==> config.mk <==
export PLATFORM = ihp-sg13g2
export DESIGN_NAME = pc_fetch_stage_flat
export DESIGN_NICKNAME = d
export VERILOG_FILES = /design/src/rtl/mips_fetch_pkg.sv /design/src/rtl/pc_fetch_stage_if.sv /design/src/rtl/pc_fetch_stage_if_id_register.sv /design/src/rtl/pc_fetch_stage.sv /design/src/flat_wrapper.sv
export SDC_FILE = /design/constraint.sdc
export NUM_CORES = 1
export LEC_CHECK = 0
export ABC_AREA = 1
export BUFFER_PORTS_ARGS = -buffer_cell sg13g2_buf_4
export CORE_MARGIN = 24
export CORE_UTILIZATION = 49
export DETAILED_ROUTE_END_ITERATION = 8
export PLACE_DENSITY = 0.82
export RECOVER_POWER = 100
export SYNTH_ARGS = -nofsm -noshare
export SYNTH_HDL_FRONTEND = slang
export SYNTH_SLANG_ARGS = --single-unit
==> constraint.sdc <==
create_clock -name Clk -period 4.1 [get_ports Clk]
set_clock_uncertainty 0.2 [all_clocks]
set_input_delay 0.82 -clock Clk [delete_from_list [all_inputs] [get_ports Clk]]
set_output_delay 0.82 -clock Clk [all_outputs]
set_load 0.1 [all_outputs]
==> src/rtl/mips_fetch_pkg.sv <==
// Shared definitions for the MIPS fetch stage: reset/bubble defaults,
// next-PC select encoding, per-cycle fetch state and word-alignment helper.
// No ports; imported by the fetch-stage top and its sub-modules.
package mips_fetch_pkg;

  localparam logic [31:0] DEFAULT_RESET_PC = 32'h0000_0000;
  // sll $0,$0,0 encodes as all zeros
  localparam logic [31:0] DEFAULT_NOP_WORD = 32'h0000_0000;
  localparam logic [31:0] WORD_ALIGN_MASK  = 32'hFFFF_FFFC;

  typedef enum logic [1:0] {
    PCSEL_SEQ  = 2'd0,
    PCSEL_BR   = 2'd1,
    PCSEL_JMP  = 2'd2,
    PCSEL_HOLD = 2'd3
  } pcsel_e;

  typedef enum logic [1:0] {
    ST_RUN      = 2'd0,
    ST_STALLED  = 2'd1,
    ST_REDIRECT = 2'd2
  } fetch_state_e;

  function automatic logic [31:0] word_align(input logic [31:0] addr);
    return addr & WORD_ALIGN_MASK;
  endfunction

endpackage

==> src/rtl/pc_fetch_stage_if.sv <==
// Bundle of all fetch-stage signals exchanged with the PC adder, instruction
// memory, hazard unit, branch/jump resolution and the decode stage.
// master: the fetch stage itself; slave: the surrounding pipeline/environment.
interface pc_fetch_stage_if;

  logic [31:0] PCAddResult;
  logic [31:0] Instruction;
  logic        Stall;
  logic        BranchTaken;
  logic [31:0] BranchTarget;
  logic        Jump;
  logic [31:0] JumpTarget;

  logic [31:0] PCResult;
  logic [31:0] IFID_Instruction;
  logic [31:0] IFID_PCPlus4;
  logic        IFID_Valid;
  logic        AlignErr;
  logic [31:0] FetchCount;

  modport master (
    input  PCAddResult, Instruction, Stall, BranchTaken, BranchTarget, Jump, JumpTarget,
    output PCResult, IFID_Instruction, IFID_PCPlus4, IFID_Valid, AlignErr, FetchCount
  );

  modport slave (
    output PCAddResult, Instruction, Stall, BranchTaken, BranchTarget, Jump, JumpTarget,
    input  PCResult, IFID_Instruction, IFID_PCPlus4, IFID_Valid, AlignErr, FetchCount
  );

endinterface

==> src/rtl/pc_fetch_stage_if_id_register.sv <==
// IF/ID pipeline register: instruction, PC+4 and valid bit for decode.
// Ports: hold_i freezes all fields, flush_i loads a bubble (NOP, PC+4=0, invalid);
//        instr_i/pc_plus4_i are loaded otherwise; *_o are the registered values.
module if_id_register
  import mips_fetch_pkg::*;
#(
  parameter logic [31:0] NOP_WORD = DEFAULT_NOP_WORD
) (
  input  logic        Clk,
  input  logic        Reset,
  input  logic        hold_i,
  input  logic        flush_i,
  input  logic [31:0] instr_i,
  input  logic [31:0] pc_plus4_i,
  output logic [31:0] instr_o,
  output logic [31:0] pc_plus4_o,
  output logic        valid_o
);

  logic [31:0] instr_q, instr_d;
  logic [31:0] pc4_q, pc4_d;
  logic        valid_q, valid_d;

  // Hold outranks flush: a redirect seen during a stall is re-presented later.
  always_comb begin
    instr_d = instr_q;
    pc4_d   = pc4_q;
    valid_d = valid_q;
    if (!hold_i) begin
      if (flush_i) begin
        instr_d = NOP_WORD;
        pc4_d   = 32'h0;
        valid_d = 1'b0;
      end else begin
        instr_d = instr_i;
        pc4_d   = pc_plus4_i;
        valid_d = 1'b1;
      end
    end
  end

  always_ff @(posedge Clk or posedge Reset) begin
    if (Reset) begin
      instr_q <= NOP_WORD;
      pc4_q   <= 32'h0;
      valid_q <= 1'b0;
    end else begin
      instr_q <= instr_d;
      pc4_q   <= pc4_d;
      valid_q <= valid_d;
    end
  end

  assign instr_o    = instr_q;
  assign pc_plus4_o = pc4_q;
  assign valid_o    = valid_q;

endmodule

==> src/rtl/pc_fetch_stage.sv <==
// MIPS fetch stage: PC register, next-PC select (stall > jump > branch > PC+4),
// wrong-path squash on redirect, sticky misaligned-target flag, fetch counter.
// Ports: Clk/Reset plain; everything else via pc_fetch_stage_if.master.
module pc_fetch_stage
  import mips_fetch_pkg::*;
#(
  parameter logic [31:0] RESET_PC = DEFAULT_RESET_PC,
  parameter logic [31:0] NOP_WORD = DEFAULT_NOP_WORD
) (
  input  logic              Clk,
  input  logic              Reset,
  pc_fetch_stage_if.master  fif
);

  fetch_state_e fetch_state;
  pcsel_e       pc_sel;
  logic [31:0]  redir_tgt;

  logic [31:0]  pc_q, pc_d;
  logic         align_err_q, align_err_d;
  logic [31:0]  fetch_count_q, fetch_count_d;

  // Stage state is purely a decode of this cycle's control inputs.
  always_comb begin
    fetch_state = ST_RUN;
    pc_sel      = PCSEL_SEQ;
    redir_tgt   = 32'h0;
    if (fif.Stall) begin
      fetch_state = ST_STALLED;
      pc_sel      = PCSEL_HOLD;
    end else if (fif.Jump) begin
      fetch_state = ST_REDIRECT;
      pc_sel      = PCSEL_JMP;
      redir_tgt   = fif.JumpTarget;
    end else if (fif.BranchTaken) begin
      fetch_state = ST_REDIRECT;
      pc_sel      = PCSEL_BR;
      redir_tgt   = fif.BranchTarget;
    end
  end

  always_comb begin
    pc_d          = pc_q;
    align_err_d   = align_err_q;
    fetch_count_d = fetch_count_q;
    case (pc_sel)
      PCSEL_SEQ:  pc_d = fif.PCAddResult;
      PCSEL_BR,
      PCSEL_JMP:  pc_d = word_align(redir_tgt);
      default:    pc_d = pc_q;
    endcase
    // Misaligned target is flagged but the PC is still forced to a word boundary.
    if (fetch_state == ST_REDIRECT && redir_tgt[1:0] != 2'b00) begin
      align_err_d = 1'b1;
    end
    // Only real instructions entering IF/ID are counted; wraps naturally.
    if (fetch_state == ST_RUN) begin
      fetch_count_d = fetch_count_q + 32'd1;
    end
  end

  always_ff @(posedge Clk or posedge Reset) begin
    if (Reset) begin
      pc_q          <= RESET_PC;
      align_err_q   <= 1'b0;
      fetch_count_q <= 32'h0;
    end else begin
      pc_q          <= pc_d;
      align_err_q   <= align_err_d;
      fetch_count_q <= fetch_count_d;
    end
  end

  if_id_register #(
    .NOP_WORD (NOP_WORD)
  ) u_if_id (
    .Clk        (Clk),
    .Reset      (Reset),
    .hold_i     (fetch_state == ST_STALLED),
    .flush_i    (fetch_state == ST_REDIRECT),
    .instr_i    (fif.Instruction),
    .pc_plus4_i (fif.PCAddResult),
    .instr_o    (fif.IFID_Instruction),
    .pc_plus4_o (fif.IFID_PCPlus4),
    .valid_o    (fif.IFID_Valid)
  );

  assign fif.PCResult   = pc_q;
  assign fif.AlignErr   = align_err_q;
  assign fif.FetchCount = fetch_count_q;

endmodule

==> src/flat_wrapper.sv <==
// flat-port wrapper written by rule: the top's interface ports become plain ports
module pc_fetch_stage_flat import mips_fetch_pkg::*;
#(
  parameter logic [31:0] RESET_PC = DEFAULT_RESET_PC,
  parameter logic [31:0] NOP_WORD = DEFAULT_NOP_WORD
)
  (Clk, Reset, fif_PCAddResult, fif_Instruction, fif_Stall, fif_BranchTaken, fif_BranchTarget, fif_Jump, fif_JumpTarget, fif_PCResult, fif_IFID_Instruction, fif_IFID_PCPlus4, fif_IFID_Valid, fif_AlignErr, fif_FetchCount);
  pc_fetch_stage_if fif_i ();
  input  logic Clk;
  input  logic Reset;
  input wire logic [$bits(fif_i.PCAddResult)-1:0] fif_PCAddResult;
  input wire logic [$bits(fif_i.Instruction)-1:0] fif_Instruction;
  input wire logic [$bits(fif_i.Stall)-1:0] fif_Stall;
  input wire logic [$bits(fif_i.BranchTaken)-1:0] fif_BranchTaken;
  input wire logic [$bits(fif_i.BranchTarget)-1:0] fif_BranchTarget;
  input wire logic [$bits(fif_i.Jump)-1:0] fif_Jump;
  input wire logic [$bits(fif_i.JumpTarget)-1:0] fif_JumpTarget;
  output wire logic [$bits(fif_i.PCResult)-1:0] fif_PCResult;
  output wire logic [$bits(fif_i.IFID_Instruction)-1:0] fif_IFID_Instruction;
  output wire logic [$bits(fif_i.IFID_PCPlus4)-1:0] fif_IFID_PCPlus4;
  output wire logic [$bits(fif_i.IFID_Valid)-1:0] fif_IFID_Valid;
  output wire logic [$bits(fif_i.AlignErr)-1:0] fif_AlignErr;
  output wire logic [$bits(fif_i.FetchCount)-1:0] fif_FetchCount;
  assign fif_i.PCAddResult = fif_PCAddResult;
  assign fif_i.Instruction = fif_Instruction;
  assign fif_i.Stall = fif_Stall;
  assign fif_i.BranchTaken = fif_BranchTaken;
  assign fif_i.BranchTarget = fif_BranchTarget;
  assign fif_i.Jump = fif_Jump;
  assign fif_i.JumpTarget = fif_JumpTarget;
  assign fif_PCResult = fif_i.PCResult;
  assign fif_IFID_Instruction = fif_i.IFID_Instruction;
  assign fif_IFID_PCPlus4 = fif_i.IFID_PCPlus4;
  assign fif_IFID_Valid = fif_i.IFID_Valid;
  assign fif_AlignErr = fif_i.AlignErr;
  assign fif_FetchCount = fif_i.FetchCount;
  pc_fetch_stage #(.RESET_PC(RESET_PC), .NOP_WORD(NOP_WORD)) u_core (.Clk(Clk), .Reset(Reset), .fif(fif_i));
endmodule
==> ihp-sg13g2_excerpts/config.mk <==
# From ihp-sg13g2/config.mk (excerpt)
# The design's config.mk overrides what is set with ?=.
export DONT_USE_CELLS += \
sg13g2_lgcp_1 \
sg13g2_sighold \
sg13g2_slgcp_1 \
sg13g2_dfrbp_2
export IO_PLACER_V ?= Metal2
export IO_PLACER_H ?= Metal3
export CORE_MARGIN ?= 17.5
export PLACE_DENSITY ?= 0.65
export MIN_ROUTING_LAYER    ?= Metal2
export MAX_ROUTING_LAYER    ?= Metal5
==> ihp-sg13g2_excerpts/tech.lef <==
# From ihp-sg13g2/lef/sg13g2_tech.lef (excerpt)
LAYER Metal2
  TYPE ROUTING ;
  DIRECTION VERTICAL ;
  PITCH 0.48 ;
  WIDTH 0.20 ;
END Metal2
LAYER Metal3
  TYPE ROUTING ;
  DIRECTION HORIZONTAL ;
  PITCH 0.42 ;
  WIDTH 0.20 ;
END Metal3
LAYER Metal4
  TYPE ROUTING ;
  DIRECTION VERTICAL ;
  PITCH 0.48 ;
  WIDTH 0.20 ;
END Metal4
LAYER Metal5
  TYPE ROUTING ;
  DIRECTION HORIZONTAL ;
  PITCH 0.42 ;
  WIDTH 0.20 ;
END Metal5
# From ihp-sg13g2/lef/sg13g2_stdcell.lef (excerpt)
SITE CoreSite
  CLASS CORE ;
  SIZE 0.48 BY 3.78 ;
END CoreSite
==> ihp-sg13g2_excerpts/setRC.tcl <==
# From ihp-sg13g2/setRC.tcl (excerpt)
# Resistance in kohm and capacitance in pF, per um of wire. Final timing uses extracted values instead.
set_layer_rc -layer Metal2 -resistance 2.53519E-03 -capacitance 1.69121E-04
set_layer_rc -layer Metal3 -resistance 1.54329E-03 -capacitance 1.82832E-04
set_layer_rc -layer Metal4 -resistance 6.31424E-04 -capacitance 1.66454E-04
set_layer_rc -layer Metal5 -resistance 6.84051E-04 -capacitance 8.57431E-05
set_wire_rc -signal -resistance 2.07259E-03 -capacitance 1.73072E-04
set_wire_rc -clock -resistance 2.48603E-03 -capacitance 1.44812E-04
==> ihp-sg13g2_excerpts/cells.lib <==
/* An excerpt, not the whole library; the values are those that the flow read. It holds, for a
   selection of cell families, the type with the most instances after synthesis of run 1. It also
   covers part of the worst setup path after layout of run 1. Delay tables are given for some arcs
   of that path. Of an arc's conditions, only those that set its delay on the path are kept. Further
   tables are examples, with their first few index points only. Everything else is left out. */
/* ihp-sg13g2/lib/sg13g2_stdcell_typ_1p20V_25C.lib */
library (sg13g2_stdcell_typ_1p20V_25C) {
  delay_model : table_lookup;
  capacitive_load_unit (1,pf);
  leakage_power_unit : "1pW";
  time_unit : "1ns";
  voltage_unit : "1V";
  nom_temperature : 25;
  nom_voltage : 1.2;
  operating_conditions (sg13g2_stdcell_typ_1p20V_25C) {
    process : 1;
    temperature : 25;
    voltage : 1.2;
  }
  lu_table_template (TIMING_DELAY_7x7ds1) {
    variable_1 : input_net_transition;
    variable_2 : total_output_net_capacitance;
  }
  power_lut_template (passive_POWER_7x1ds1) {
    variable_1 : input_transition_time;
  }
  cell (sg13g2_a22oi_1) {
    area : 10.8486;
    cell_leakage_power : 138.865;
    pin (Y) {
      direction : "output";
      function : "!((A1*A2)+(B1*B2))";
      max_capacitance : 0.3;
      timing () {
        related_pin : "B2";
        timing_sense : negative_unate;
        timing_type : combinational;
        when : "(A1 * !A2)";
        cell_rise (TIMING_DELAY_7x7ds1) {
          index_1 ("0.0186, 0.0966, 0.174, 0.3294, 0.6408, 1.263, 2.5074");
          index_2 ("0.001, 0.0234, 0.039, 0.0648, 0.108, 0.18, 0.3");
          values ( \
            "0.0488768, 0.181292, 0.271338, 0.41983, 0.66821, 1.08206, 1.77091", \
            "0.0767183, 0.216653, 0.307048, 0.455959, 0.704842, 1.11851, 1.80894", \
            "0.0944001, 0.250369, 0.341671, 0.49049, 0.739276, 1.15394, 1.84245", \
            "0.118289, 0.310258, 0.410019, 0.563008, 0.81227, 1.22599, 1.91567", \
            "0.150558, 0.4019, 0.523683, 0.69707, 0.958837, 1.37604, 2.06512", \
            "0.191179, 0.527392, 0.684325, 0.902302, 1.20882, 1.66016, 2.35871", \
            "0.240286, 0.68933, 0.902984, 1.18863, 1.58235, 2.12844, 2.91052" \
          );
        }
      }
    }
    pin (A1) {
      direction : "input";
      capacitance : 0.00310361;
      rise_capacitance : 0.00308057;
      fall_capacitance : 0.00312665;
    }
    pin (A2) {
      direction : "input";
      capacitance : 0.00309569;
      rise_capacitance : 0.00314706;
      fall_capacitance : 0.00304433;
    }
    pin (B1) {
      direction : "input";
      capacitance : 0.00303787;
      rise_capacitance : 0.00317505;
      fall_capacitance : 0.0029007;
    }
    pin (B2) {
      direction : "input";
      capacitance : 0.00301539;
      rise_capacitance : 0.00307879;
      fall_capacitance : 0.002952;
    }
  }
  cell (sg13g2_dfrbpq_1) {
    area : 48.9888;
    cell_leakage_power : 510.516;
    pin (Q) {
      direction : "output";
      function : "IQ";
      max_capacitance : 0.3;
    }
    pin (CLK) {
      direction : "input";
      capacitance : 0.00276968;
      rise_capacitance : 0.00296935;
      fall_capacitance : 0.00253673;
      internal_power () {
        rise_power (passive_POWER_7x1ds1) {
          index_1 ("0.0186, 0.0966, 0.174");
          values ( \
            "0.0110468, 0.0106605, 0.0106869" \
          );
        }
      }
    }
    pin (D) {
      direction : "input";
      capacitance : 0.00141962;
      rise_capacitance : 0.00140953;
      fall_capacitance : 0.00142972;
    }
    pin (RESET_B) {
      direction : "input";
      capacitance : 0.00508666;
      rise_capacitance : 0.00509659;
      fall_capacitance : 0.00507838;
    }
    ff (IQ,IQN) {
      clear : "RESET_B'";
      clocked_on : "CLK";
      next_state : "D";
    }
  }
  cell (sg13g2_inv_1) {
    area : 5.4432;
    cell_leakage_power : 63.0032;
    pin (Y) {
      direction : "output";
      function : "!(A)";
      max_capacitance : 0.3;
    }
    pin (A) {
      direction : "input";
      capacitance : 0.00286745;
      rise_capacitance : 0.0029192;
      fall_capacitance : 0.00281571;
    }
  }
  cell (sg13g2_nand2_1) {
    area : 7.2576;
    cell_leakage_power : 81.2456;
    pin (Y) {
      direction : "output";
      function : "!(A*B)";
      max_capacitance : 0.3;
      timing () {
        related_pin : "B";
        timing_sense : negative_unate;
        timing_type : combinational;
        cell_fall (TIMING_DELAY_7x7ds1) {
          index_1 ("0.0186, 0.0966, 0.174, 0.3294, 0.6408, 1.263, 2.5074");
          index_2 ("0.001, 0.0234, 0.039, 0.0648, 0.108, 0.18, 0.3");
          values ( \
            "0.0350609, 0.128175, 0.191859, 0.297118, 0.473446, 0.766725, 1.25585", \
            "0.0596944, 0.16506, 0.229528, 0.335047, 0.5114, 0.805367, 1.2942", \
            "0.0739712, 0.196359, 0.264002, 0.370969, 0.547623, 0.84148, 1.33094", \
            "0.0923331, 0.247586, 0.323694, 0.43819, 0.618674, 0.913244, 1.40263", \
            "0.116725, 0.327295, 0.421046, 0.55329, 0.750662, 1.05624, 1.54838", \
            "0.151386, 0.445147, 0.56843, 0.735453, 0.970356, 1.31214, 1.83084", \
            "0.202186, 0.606791, 0.781096, 1.00635, 1.30755, 1.72415, 2.31785" \
          );
        }
      }
    }
    pin (A) {
      direction : "input";
      capacitance : 0.00288593;
      rise_capacitance : 0.00292764;
      fall_capacitance : 0.00284422;
    }
    pin (B) {
      direction : "input";
      capacitance : 0.00297812;
      rise_capacitance : 0.00309603;
      fall_capacitance : 0.0028602;
    }
  }
  cell (sg13g2_nor3_1) {
    area : 9.072;
    pin (Y) {
      direction : "output";
      function : "!(A+B+C)";
      max_capacitance : 0.3;
      timing () {
        related_pin : "C";
        timing_sense : negative_unate;
        timing_type : combinational;
        cell_rise (TIMING_DELAY_7x7ds1) {
          index_1 ("0.0186, 0.0966, 0.174, 0.3294, 0.6408, 1.263, 2.5074");
          index_2 ("0.001, 0.0234, 0.039, 0.0648, 0.108, 0.18, 0.3");
          values ( \
            "0.05497, 0.255903, 0.392517, 0.618077, 0.995398, 1.62475, 2.67217", \
            "0.079928, 0.28532, 0.42247, 0.648649, 1.02742, 1.6559, 2.70405", \
            "0.0963977, 0.315647, 0.452484, 0.678887, 1.0568, 1.68655, 2.73439", \
            "0.11943, 0.375461, 0.516709, 0.74326, 1.12112, 1.75048, 2.79877", \
            "0.152682, 0.473243, 0.633798, 0.873176, 1.25466, 1.88333, 2.93113", \
            "0.200094, 0.611651, 0.809913, 1.09075, 1.50509, 2.14683, 3.19143", \
            "0.268871, 0.802406, 1.05985, 1.41127, 1.91209, 2.6306, 3.7215" \
          );
        }
      }
    }
    pin (A) {
      direction : "input";
      capacitance : 0.00301098;
      rise_capacitance : 0.00297013;
      fall_capacitance : 0.00305182;
    }
    pin (B) {
      direction : "input";
      capacitance : 0.00302226;
      rise_capacitance : 0.00301265;
      fall_capacitance : 0.00303188;
    }
    pin (C) {
      direction : "input";
      capacitance : 0.00289876;
      rise_capacitance : 0.00297618;
      fall_capacitance : 0.00282134;
    }
  }
  cell (sg13g2_o21ai_1) {
    area : 9.072;
    cell_leakage_power : 126.64;
    pin (Y) {
      direction : "output";
      function : "!((A1+A2)*B1)";
      max_capacitance : 0.3;
    }
    pin (A1) {
      direction : "input";
      capacitance : 0.00337155;
      rise_capacitance : 0.00346418;
      fall_capacitance : 0.00327892;
    }
    pin (A2) {
      direction : "input";
      capacitance : 0.0033406;
      rise_capacitance : 0.00352754;
      fall_capacitance : 0.00315366;
    }
    pin (B1) {
      direction : "input";
      capacitance : 0.00320963;
      rise_capacitance : 0.00329962;
      fall_capacitance : 0.00311964;
    }
  }
}
; ---- Cells and area after synthesis of run 1, for the excerpt's cell types
[synth_cells_by_type]
columns = cell, n, total_area_um2
row1 = dfrbpq_1, 130, 6368.5
row2 = nand2_1, 111, 805.6
row3 = inv_1, 88, 479.0
row4 = o21ai_1, 70, 635.0
row5 = a22oi_1, 31, 336.3
row6 = nor3_1, 4, 36.3
row7 = other types (18), 125, 1435.2
row8 = all cells, 559, 10096.0

; ---- Cell delays on the worst setup path of the routed design of run 1
; Extracted parasitics: loads include the wires, and delays are computed at the effective capacitance, not at the whole load.
[layout_path_start]
path_kind = in2reg
port_arrival_ns = 0.8200
[layout_arcs]
columns = cell, arc, edge_in_out, wire_delay_in_ns, input_slew_ns, load_pF, cell_delay_ns, out_arrival_ns
row1 = dlygate4sd2_1, A->X, fall->fall, 0.0000, 0.0001, 0.0086, 0.2008, 1.0208
row2 = nor3_1, B->Y, fall->rise, 0.0001, 0.0405, 0.0296, 0.3317, 1.3526
row3 = nand2_1, B->Y, rise->fall, 0.0010, 0.3914, 0.0037, 0.1172, 1.4707
row4 = nor3_1, B->Y, fall->rise, 0.0000, 0.0768, 0.0149, 0.2148, 1.6856
row5 = nand4_1, A->Y, rise->fall, 0.0002, 0.2313, 0.0186, 0.2795, 1.9653
row6 = nor3_1, C->Y, fall->rise, 0.0001, 0.2569, 0.0210, 0.3218, 2.2872
row7 = nand2_1, A->Y, rise->fall, 0.0002, 0.3162, 0.0205, 0.2302, 2.5176
row8 = nor3_1, C->Y, fall->rise, 0.0002, 0.1915, 0.0191, 0.2789, 2.7967
row9 = nand2b_1, B->Y, rise->fall, 0.0004, 0.2806, 0.0079, 0.1332, 2.9303
row10 = a22oi_1, B2->Y, fall->rise, 0.0001, 0.0871, 0.0040, 0.0918, 3.0222
[layout_path_end]
arrival_time_ns = 3.0222
required_time_ns = 4.1304
slack_ns = 1.1082

==> impl_summary.txt, run 1 <==
----------------------------------------------------
[CTS]
  CTS root buffer ... sg13g2_buf_8
  Number of H-tree levels ... 5
  Max Buffers Root-to-Sink ... 3
  Post_cts resized ... 0
  Count of clock tree sinks ... 130
  Setup fix buffers added after clock tree synthesis ... 0
  Clock tree from TritonCTS ... done
  Post-CTS Hold Buffers ... 0
  Clk slew on worst S/H paths ... 0.02 ns
  Worst-Skew Late Latency ... approximately 0.36 ns
  Number of buffers inserted during clock tree synthesis ... between 40 and 50

[Drt]
  Vias after detailed routing ... roughly 5,200
  Routed Antenna Nets ... 0
  Wl on Metal2 ... approximately 14 mm
  Average detailed-routed wire length per instance ... 31.3 um
  Total length of routed Metal3 wires ... about 13 mm
  Wire length after detailed routing ... between 20 and 30 mm
  Initial DRC Count ... 339
  DRC errors left ... 0
  Number of vias per cell after detailed routing ... a little under 6
  Total Metal4 wirelength after detailed routing ... about 930 um
  First drt pass iteration count ... 5

[Timing]
  Count of final setup violators ... 0
  Max-slew violation count ... 0
  Post-layout minimum cycle time ... around 3.0 ns
  Setup tns final ... 0 ns
  Transition time of the tightest slew-check pin ... between 0.4 and 0.5 ns
  Pins over their fanout limit ... 1
  Upper clock frequency limit ... around 330 MHz
  Worst-case headroom to the max-slew limit ... 0.810
  Worst hold slack across all endpoints ... about 0.085 ns
  Tcrit/Tclk final ... 0.730
  Unrepaired setup endpoints after global routing ... false
  Final count of hold timing violations ... 0
  Worst Slack Setup Final ... 1.11 ns

[Pwr]
  Internal power component ... 3.11 mW
  Fraction of power consumed by the clock network ... 0.393
  Pwr/cell area ... ~280 nW/um^2
  Fraction of power consumed by combinational cells ... 0.154
  Post-layout total power ... a little over 4 mW
  Net switching component of the power ... ~1 mW
  Switching fraction of total power ... 0.244
  Leak ... 470 nW
  Proportion of power drawn by flip-flops and latches ... 0.453
  Peak supply drop ... between 0.004 and 0.005 V

[Logic synthesis]
  Total number of yosys warnings ... 1
  Synth Area per Inst ... around 18 um^2
  Cell variety after synth ... 24
  Seq cells post-synth ... 130
  Cells after Synth ... between 500 and 600
  Sequential share of the synthesized area ... 0.631
  Cell area after technology mapping ... roughly 10,000 um^2
  Post-synthesis net count ... about 700

[Placed design]
  Cell count after placement ... around 850
  Dpl cell area ... around 14,000 um^2
  Number of I/O port buffers ... roughly 260
  Detailed Place HPWL ... between 20 and 25 mm
  Placement Setup Slack ... ~1.4 ns
  Gp weighted congestion ... approximately 0.62

[Status]
  Violations in the final reports ... max-fanout violations
  Outcome ... complete, but fails checks

[Cells and area]
  Final design instance area without fill ... ~15,000 um^2
  Share of layout cells above drive strength 1 ... 0.199
  Antenna diode count ... 0
  Post-Route Utilization ... 0.729
  Synth-to-Final Area Change ... 44.9%
  Final cell count without fillers ... 905
  Layout fillers ... between 800 and 900
  Post-layout nets ... slightly above 1,000

[Setup path]
  Worst Setup End Kind ... flip-flop
  Critical Path RT ... 4.13 ns
  Worst Path Max Fanout ... 5
  Logic depth of the worst register-to-register path ... 10
  Type of element launching the critical path ... input pin
  Critical setup path kind ... input pin to flip-flop
  Crit path arrival time ... between 3 and 4 ns
  Worst setup slack for register-to-register paths ... between 1.5 and 2 ns

[Floorplanning]
  Die span in y ... roughly 190 um
  Width of the chip ... around 190 um
  Io pins ... around 260
  Number of tap instances ... 0
  Core region area ... between 20,000 and 25,000 um^2
  Initial cell density of the core ... 0.503
  Floorplan die area ... approximately 37,000 um^2
  Row cnt ... 37

[Run]
  Maximum Capacitance Violations ... 0

[Global route]
  Wire length of the first global-routing pass ... 41.5 mm
  Via count of the first global-routing pass ... roughly 5,500
  Maximum number of pins on one net before global-route repair ... 17
  GRT Total Usage ... 0.103
  Overall overflow remaining after global route ... 0
  Number of antenna violations at the first check in global routing ... 0

[Min path]
  Worst hold path class ... flip-flop to flip-flop
  Hold Crit Depth ... 1

----------------------------------------------------
## layout by cell type, fill, tap and decap left out, types with 9 or more instances in the layout
cell type          n
sg13g2_a21oi_1     9
sg13g2_a221oi_1   30
sg13g2_a22oi_1    31
sg13g2_buf_1     196
sg13g2_buf_16     16
sg13g2_buf_4     129
sg13g2_buf_8      33
sg13g2_dfrbpq_1  130
sg13g2_inv_1      90
sg13g2_nand2_1   112
sg13g2_nor2_1      9
sg13g2_nor3_1      9
sg13g2_o21ai_1    70
sg13g2_xnor2_1    14
## cell families (layout without fill, tap and decap cells)
logic type                Yosys count  after routing  share of synthesized area
and+or+nand+nor                   145            145                      0.115
AOI/OAI and AO/OA                 142            142                      0.150
buffers and inverters             120            466                     0.0730
xor gates and xnor gates           22             22                     0.0316
DFF                               130            130                      0.631
## metal layers
| layer | GRT usage | vias to the layer above | share of wire |
|---|---|---|---|
| Metal1 | - | 2652 | - |
| Metal2 | 0.250 | 2463 | 0.50 |
| Metal3 | 0.165 | 119 | 0.46 |
| Metal4 | 0.00587 | 0 | 0.033 |
| Metal5 | 0 | - | 0 |
## power groups by stage
stage | Clock, mW | Sequential (mW) | Combinational, mW
after global placement | 0 | 1.88 | 0.701
after global routing | 1.69 | 1.87 | 0.665
final | 1.62 | 1.86 | 0.635
after CTS | 1.63 | 1.87 | 0.712
after detailed placement | 0 | 1.88 | 0.709
after floorplan | 0 | 2.23 | 0.103
## registers in the layout (all words and copies together), names as in the netlist
register,count
u_core.fif.AlignErr,1
u_core.fif.FetchCount,32
u_core.fif.PCResult,32
u_core.u_if_id.instr_o,32
u_core.u_if_id.pc_plus4_o,32
u_core.u_if_id.valid_o,1
## final timing paths
check,startpoint,to
max,fif_BranchTaken,u_core.fif.FetchCount[26]$_DFFE_PP0P_
min,u_core.fif.AlignErr$_DFFE_PP0P_,u_core.fif.AlignErr$_DFFE_PP0P_
max reg2reg,u_core.fif.FetchCount[0]$_DFFE_PP0P_,u_core.fif.FetchCount[26]$_DFFE_PP0P_
min reg2reg,u_core.fif.AlignErr$_DFFE_PP0P_,u_core.fif.AlignErr$_DFFE_PP0P_
max in group asynchronous,Reset,u_core.u_if_id.pc_plus4_o[8]$_DFFE_PP0N_
min in group asynchronous,Reset,u_core.fif.PCResult[17]$_DFFE_PP0P_
## worst max-delay path: stages
cell	delay [ns]
sg13g2_dlygate4sd2_1	0.20
sg13g2_nor3_1	0.33
sg13g2_nand2_1	0.12
sg13g2_nor3_1	0.21
sg13g2_nand4_1	0.28
sg13g2_nor3_1	0.32
sg13g2_nand2_1	0.23
sg13g2_nor3_1	0.28
sg13g2_nand2b_1	0.13
sg13g2_a22oi_1	0.09
## final cells by class
type	count	area, um^2	share of cell area
clock buffers	49	1500	0.103
multi-input cells	309	2940	0.201
clock inverters	2	10.9	0.000744
inverters	88	479	0.0327
repair buffers	327	3320	0.227
flip-flops and latches	130	6370	0.435
## cells in the mapped netlist
cell,instances,share of area
sg13g2_nor2b_1,5,0.0045
sg13g2_a22oi_1,31,0.033
sg13g2_xnor2_1,14,0.020
sg13g2_inv_1,88,0.047
sg13g2_xor2_1,8,0.012
sg13g2_buf_8,1,0.0023
sg13g2_nor2_2,3,0.0032
sg13g2_buf_2,1,0.00090
sg13g2_a21o_1,2,0.0025
sg13g2_nand4_1,4,0.0043
sg13g2_a221oi_1,30,0.043
sg13g2_nand2_1,111,0.080
sg13g2_nor3_1,4,0.0036
sg13g2_buf_4,1,0.0014
sg13g2_nand2b_1,2,0.0018
sg13g2_buf_1,29,0.021
sg13g2_a21oi_1,9,0.0081
sg13g2_and2_1,1,0.00090
sg13g2_o21ai_1,70,0.063
sg13g2_nand2_2,3,0.0032
sg13g2_nand3_1,1,0.00090
sg13g2_nor3_2,5,0.0081
sg13g2_nor2_1,6,0.0043
sg13g2_dfrbpq_1,130,0.63
(Power assumes the default switching activity.)
==> run 2, diff against run 1 <==
--- a/config.mk
+++ b/config.mk
@@ -8,9 +8,9 @@
 export ABC_AREA = 1
 export BUFFER_PORTS_ARGS = -buffer_cell sg13g2_buf_4
 export CORE_MARGIN = 24
-export CORE_UTILIZATION = 49
+export CORE_UTILIZATION = 44
 export DETAILED_ROUTE_END_ITERATION = 8
-export PLACE_DENSITY = 0.82
+export PLACE_DENSITY = 0.78
 export RECOVER_POWER = 100
 export SYNTH_ARGS = -nofsm -noshare
 export SYNTH_HDL_FRONTEND = slang
==> constraint.sdc (replaced) <==
create_clock -name Clk -period 2.5 [get_ports Clk]
set_clock_uncertainty 0.2 [all_clocks]
set_input_delay 0.5 -clock Clk [delete_from_list [all_inputs] [get_ports Clk]]
set_output_delay 0.5 -clock Clk [all_outputs]
set_load 0.1 [all_outputs]
==> run 2 against run 1 <==
  * The flow still finishes with violations (max-fanout violations)
  * First-iteration DRC count fell by 29%
  * Hold slack worse by 0.0052 ns
  * Wire length decreased by 0.78%
  * Worst setup slack got worse by 0.79 ns
  * Combinational power grew 64%
  * Core utilization is 7.2 points lower
  * Critical path depth is the same
  * Sequential power rose by 64%
  * Die area increased by 8.5%
  * Global-route usage down 0.91 points
  * Critical endpoint unchanged
  * Largest power group unchanged
==> impl_summary.txt, run 2 (synthesis gave the netlist of run 1 again) <==
----------------------------------------------------
[Drt]
  Routed Antenna Nets ... 0
  Wl on Metal2 ... 13.8 mm
  DRC errors left ... 0
  Total length of routed Metal3 wires ... around 14 mm
  Initial DRC Count ... between 200 and 250
  Number of vias per cell after detailed routing ... around 5.7
  Total Metal4 wirelength after detailed routing ... approximately 590 um
  Vias after detailed routing ... between 5,000 and 6,000
  Average detailed-routed wire length per instance ... ~31 um
  Wire length after detailed routing ... roughly 28 mm
  First drt pass iteration count ... 4

[Global route]
  Number of antenna violations at the first check in global routing ... 0
  Via count of the first global-routing pass ... 5,546
  Maximum number of pins on one net before global-route repair ... 17
  GRT Total Usage ... 0.0938
  Wire length of the first global-routing pass ... between 40 and 50 mm
  Overall overflow remaining after global route ... 0

[Status]
  Outcome ... complete, but fails checks
  Violations in the final reports ... max-fanout violations

[CTS]
  Number of H-tree levels ... 5
  Clock tree from TritonCTS ... done
  Post_cts resized ... 0
  Count of clock tree sinks ... 130
  Number of buffers inserted during clock tree synthesis ... 49
  Setup fix buffers added after clock tree synthesis ... 0
  Worst-Skew Late Latency ... around 0.36 ns
  Max Buffers Root-to-Sink ... 3
  CTS root buffer ... sg13g2_buf_8
  Post-CTS Hold Buffers ... 0
  Clk slew on worst S/H paths ... about 0.02 ns

[Pwr]
  Peak supply drop ... 0.00579 V
  Switching fraction of total power ... 0.244
  Post-layout total power ... 6.75 mW
  Fraction of power consumed by the clock network ... 0.394
  Proportion of power drawn by flip-flops and latches ... 0.453
  Pwr/cell area ... approximately 460 nW/um^2
  Net switching component of the power ... 1.65 mW
  Leak ... 603 nW
  Fraction of power consumed by combinational cells ... 0.154
  Internal power component ... between 5 and 6 mW

[Floorplanning]
  Row cnt ... 39
  Initial cell density of the core ... 0.453
  Die span in y ... around 200 um
  Floorplan die area ... a little under 40,000 um^2
  Width of the chip ... around 200 um
  Number of tap instances ... 0
  Io pins ... 263
  Core region area ... between 20,000 and 25,000 um^2

[Placed design]
  Number of I/O port buffers ... between 200 and 300
  Detailed Place HPWL ... 23.0 mm
  Gp weighted congestion ... roughly 0.63
  Placement Setup Slack ... approximately 0.27 ns
  Dpl cell area ... around 14,000 um^2

[Timing]
  Transition time of the tightest slew-check pin ... ~0.48 ns
  Final count of hold timing violations ... 0
  Setup tns final ... 0 ns
  Count of final setup violators ... 0
  Unrepaired setup endpoints after global routing ... false
  Tcrit/Tclk final ... 0.873
  Worst-case headroom to the max-slew limit ... 0.810
  Post-layout minimum cycle time ... 2.18 ns
  Pins over their fanout limit ... 1
  Worst Slack Setup Final ... 0.319 ns
  Max-slew violation count ... 0
  Upper clock frequency limit ... approximately 460 MHz

[Cells and area]
  Synth-to-Final Area Change ... 44.9%
  Commonest cells after routing, fill and taps aside ... 196 x sg13g2_buf_1, 130 x sg13g2_dfrbpq_1, 129 x sg13g2_buf_4
  Antenna diode count ... 0
  Post-Route Utilization ... 0.656
  Layout fillers ... about 1,100
  Final design instance area without fill ... between 10,000 and 15,000 um^2
  Post-layout nets ... 1,037
  Most common cell after layout, fill and taps aside ... sg13g2_buf_1
  Share of layout cells above drive strength 1 ... 0.201

[Setup path]
  Worst Setup End Kind ... flip-flop
  Worst setup slack for register-to-register paths ... 0.34 ns
  Logic depth of the worst register-to-register path ... 10
  Endpoint of the most critical register-to-register path ... u_core.fif.FetchCount[26]$_DFFE_PP0P_
  Type of element launching the critical path ... input pin
  Critical setup path kind ... input pin to flip-flop
  Crit path arrival time ... approximately 2.2 ns
  Critical Path RT ... roughly 2.5 ns
  Worst Path Max Fanout ... 8
  Reg-to-reg startpoint ... u_core.fif.FetchCount[0]$_DFFE_PP0P_

[Min path]
  Hold Crit Depth ... 1
  Terminating pin of the worst hold path ... u_core.fif.AlignErr$_DFFE_PP0P_
  Worst hold path class ... flip-flop to flip-flop
  Worst hold path startpoint ... u_core.fif.AlignErr$_DFFE_PP0P_

[Run]
  Maximum Capacitance Violations ... 0

----------------------------------------------------
==> run 2: cell types whose count changed in the layout (fill, tap and decap cells not counted) <==
cell                  delta
sg13g2_nor2_1            -1
sg13g2_nor2_2            +1
sg13g2_nand2_1           +1
sg13g2_nor3_2            +2
sg13g2_nor3_1            -2
sg13g2_nand2_2           -1
sg13g2_dlygate4sd2_1     -1
==> run 2: worst max-delay path: stages <==
cell and delay, ns:
sg13g2_buf_1 0.12, sg13g2_nor3_1 0.30, sg13g2_nand2_1 0.13, sg13g2_nor3_2 0.15
sg13g2_nand4_1 0.16, sg13g2_nor3_2 0.18, sg13g2_nand2_1 0.18, sg13g2_nor3_1 0.27
sg13g2_nand2b_1 0.14, sg13g2_a22oi_1 0.09
==> run 2: worst max-delay path by stage <==
stage               slack, ns  depth (start not counted)                               endpoint                            startpoint
CTS                      0.48                          9  u_core.fif.FetchCount[31]$_DFFE_PP0P_  u_core.fif.FetchCount[0]$_DFFE_PP0P_
floorplan                0.32                          9  u_core.fif.FetchCount[31]$_DFFE_PP0P_  u_core.fif.FetchCount[0]$_DFFE_PP0P_
global placement         0.33                          9  u_core.fif.FetchCount[31]$_DFFE_PP0P_                             fif_Stall
global route             0.14                         10  u_core.fif.FetchCount[26]$_DFFE_PP0P_  u_core.fif.FetchCount[0]$_DFFE_PP0P_
finish                   0.32                         10  u_core.fif.FetchCount[26]$_DFFE_PP0P_                              fif_Jump
detailed placement       0.27                          9  u_core.fif.FetchCount[31]$_DFFE_PP0P_                             fif_Stall
==> run 2: per-layer routing <==
layer,vias to the layer above,GRT usage,part of all wire
Metal5,-,0,0
Metal4,0,0.00236,0.021
Metal3,82,0.163,0.49
Metal2,2399,0.215,0.49
Metal1,2645,-,-
==> run 2: layout make-up <==
cell class / count / area [um^2] / share of cell area
inverter: 88 / 479 / 0.0327
sequential: 130 / 6370 / 0.435
clock buffer: 49 / 1500 / 0.103
multi-input combinational: 309 / 2960 / 0.202
timing repair buffer: 326 / 3310 / 0.226
clock inverter: 2 / 10.9 / 0.000744
==> run 2: through the flow <==
stage | cells | hold WS, ns
2_1_floorplan | 559 | 0.344
3_3_place_gp | 853 | 0.0767
3_5_place_dp | 853 | 0.0841
4_1_cts | 904 | 0.0840
5_1_grt | 904 | 0.0841
6_report | 904 | 0.0802
==> run 2: power groups by stage <==
stage          registers [mW]  clock network [mW]  logic, mW
3_3_place_gp             3.08                   0       1.16
3_5_place_dp             3.08                   0       1.16
2_1_floorplan            3.65                   0      0.169
4_1_cts                  3.07                2.68       1.17
5_1_grt                  3.07                2.79       1.09
6_report                 3.05                2.66       1.04
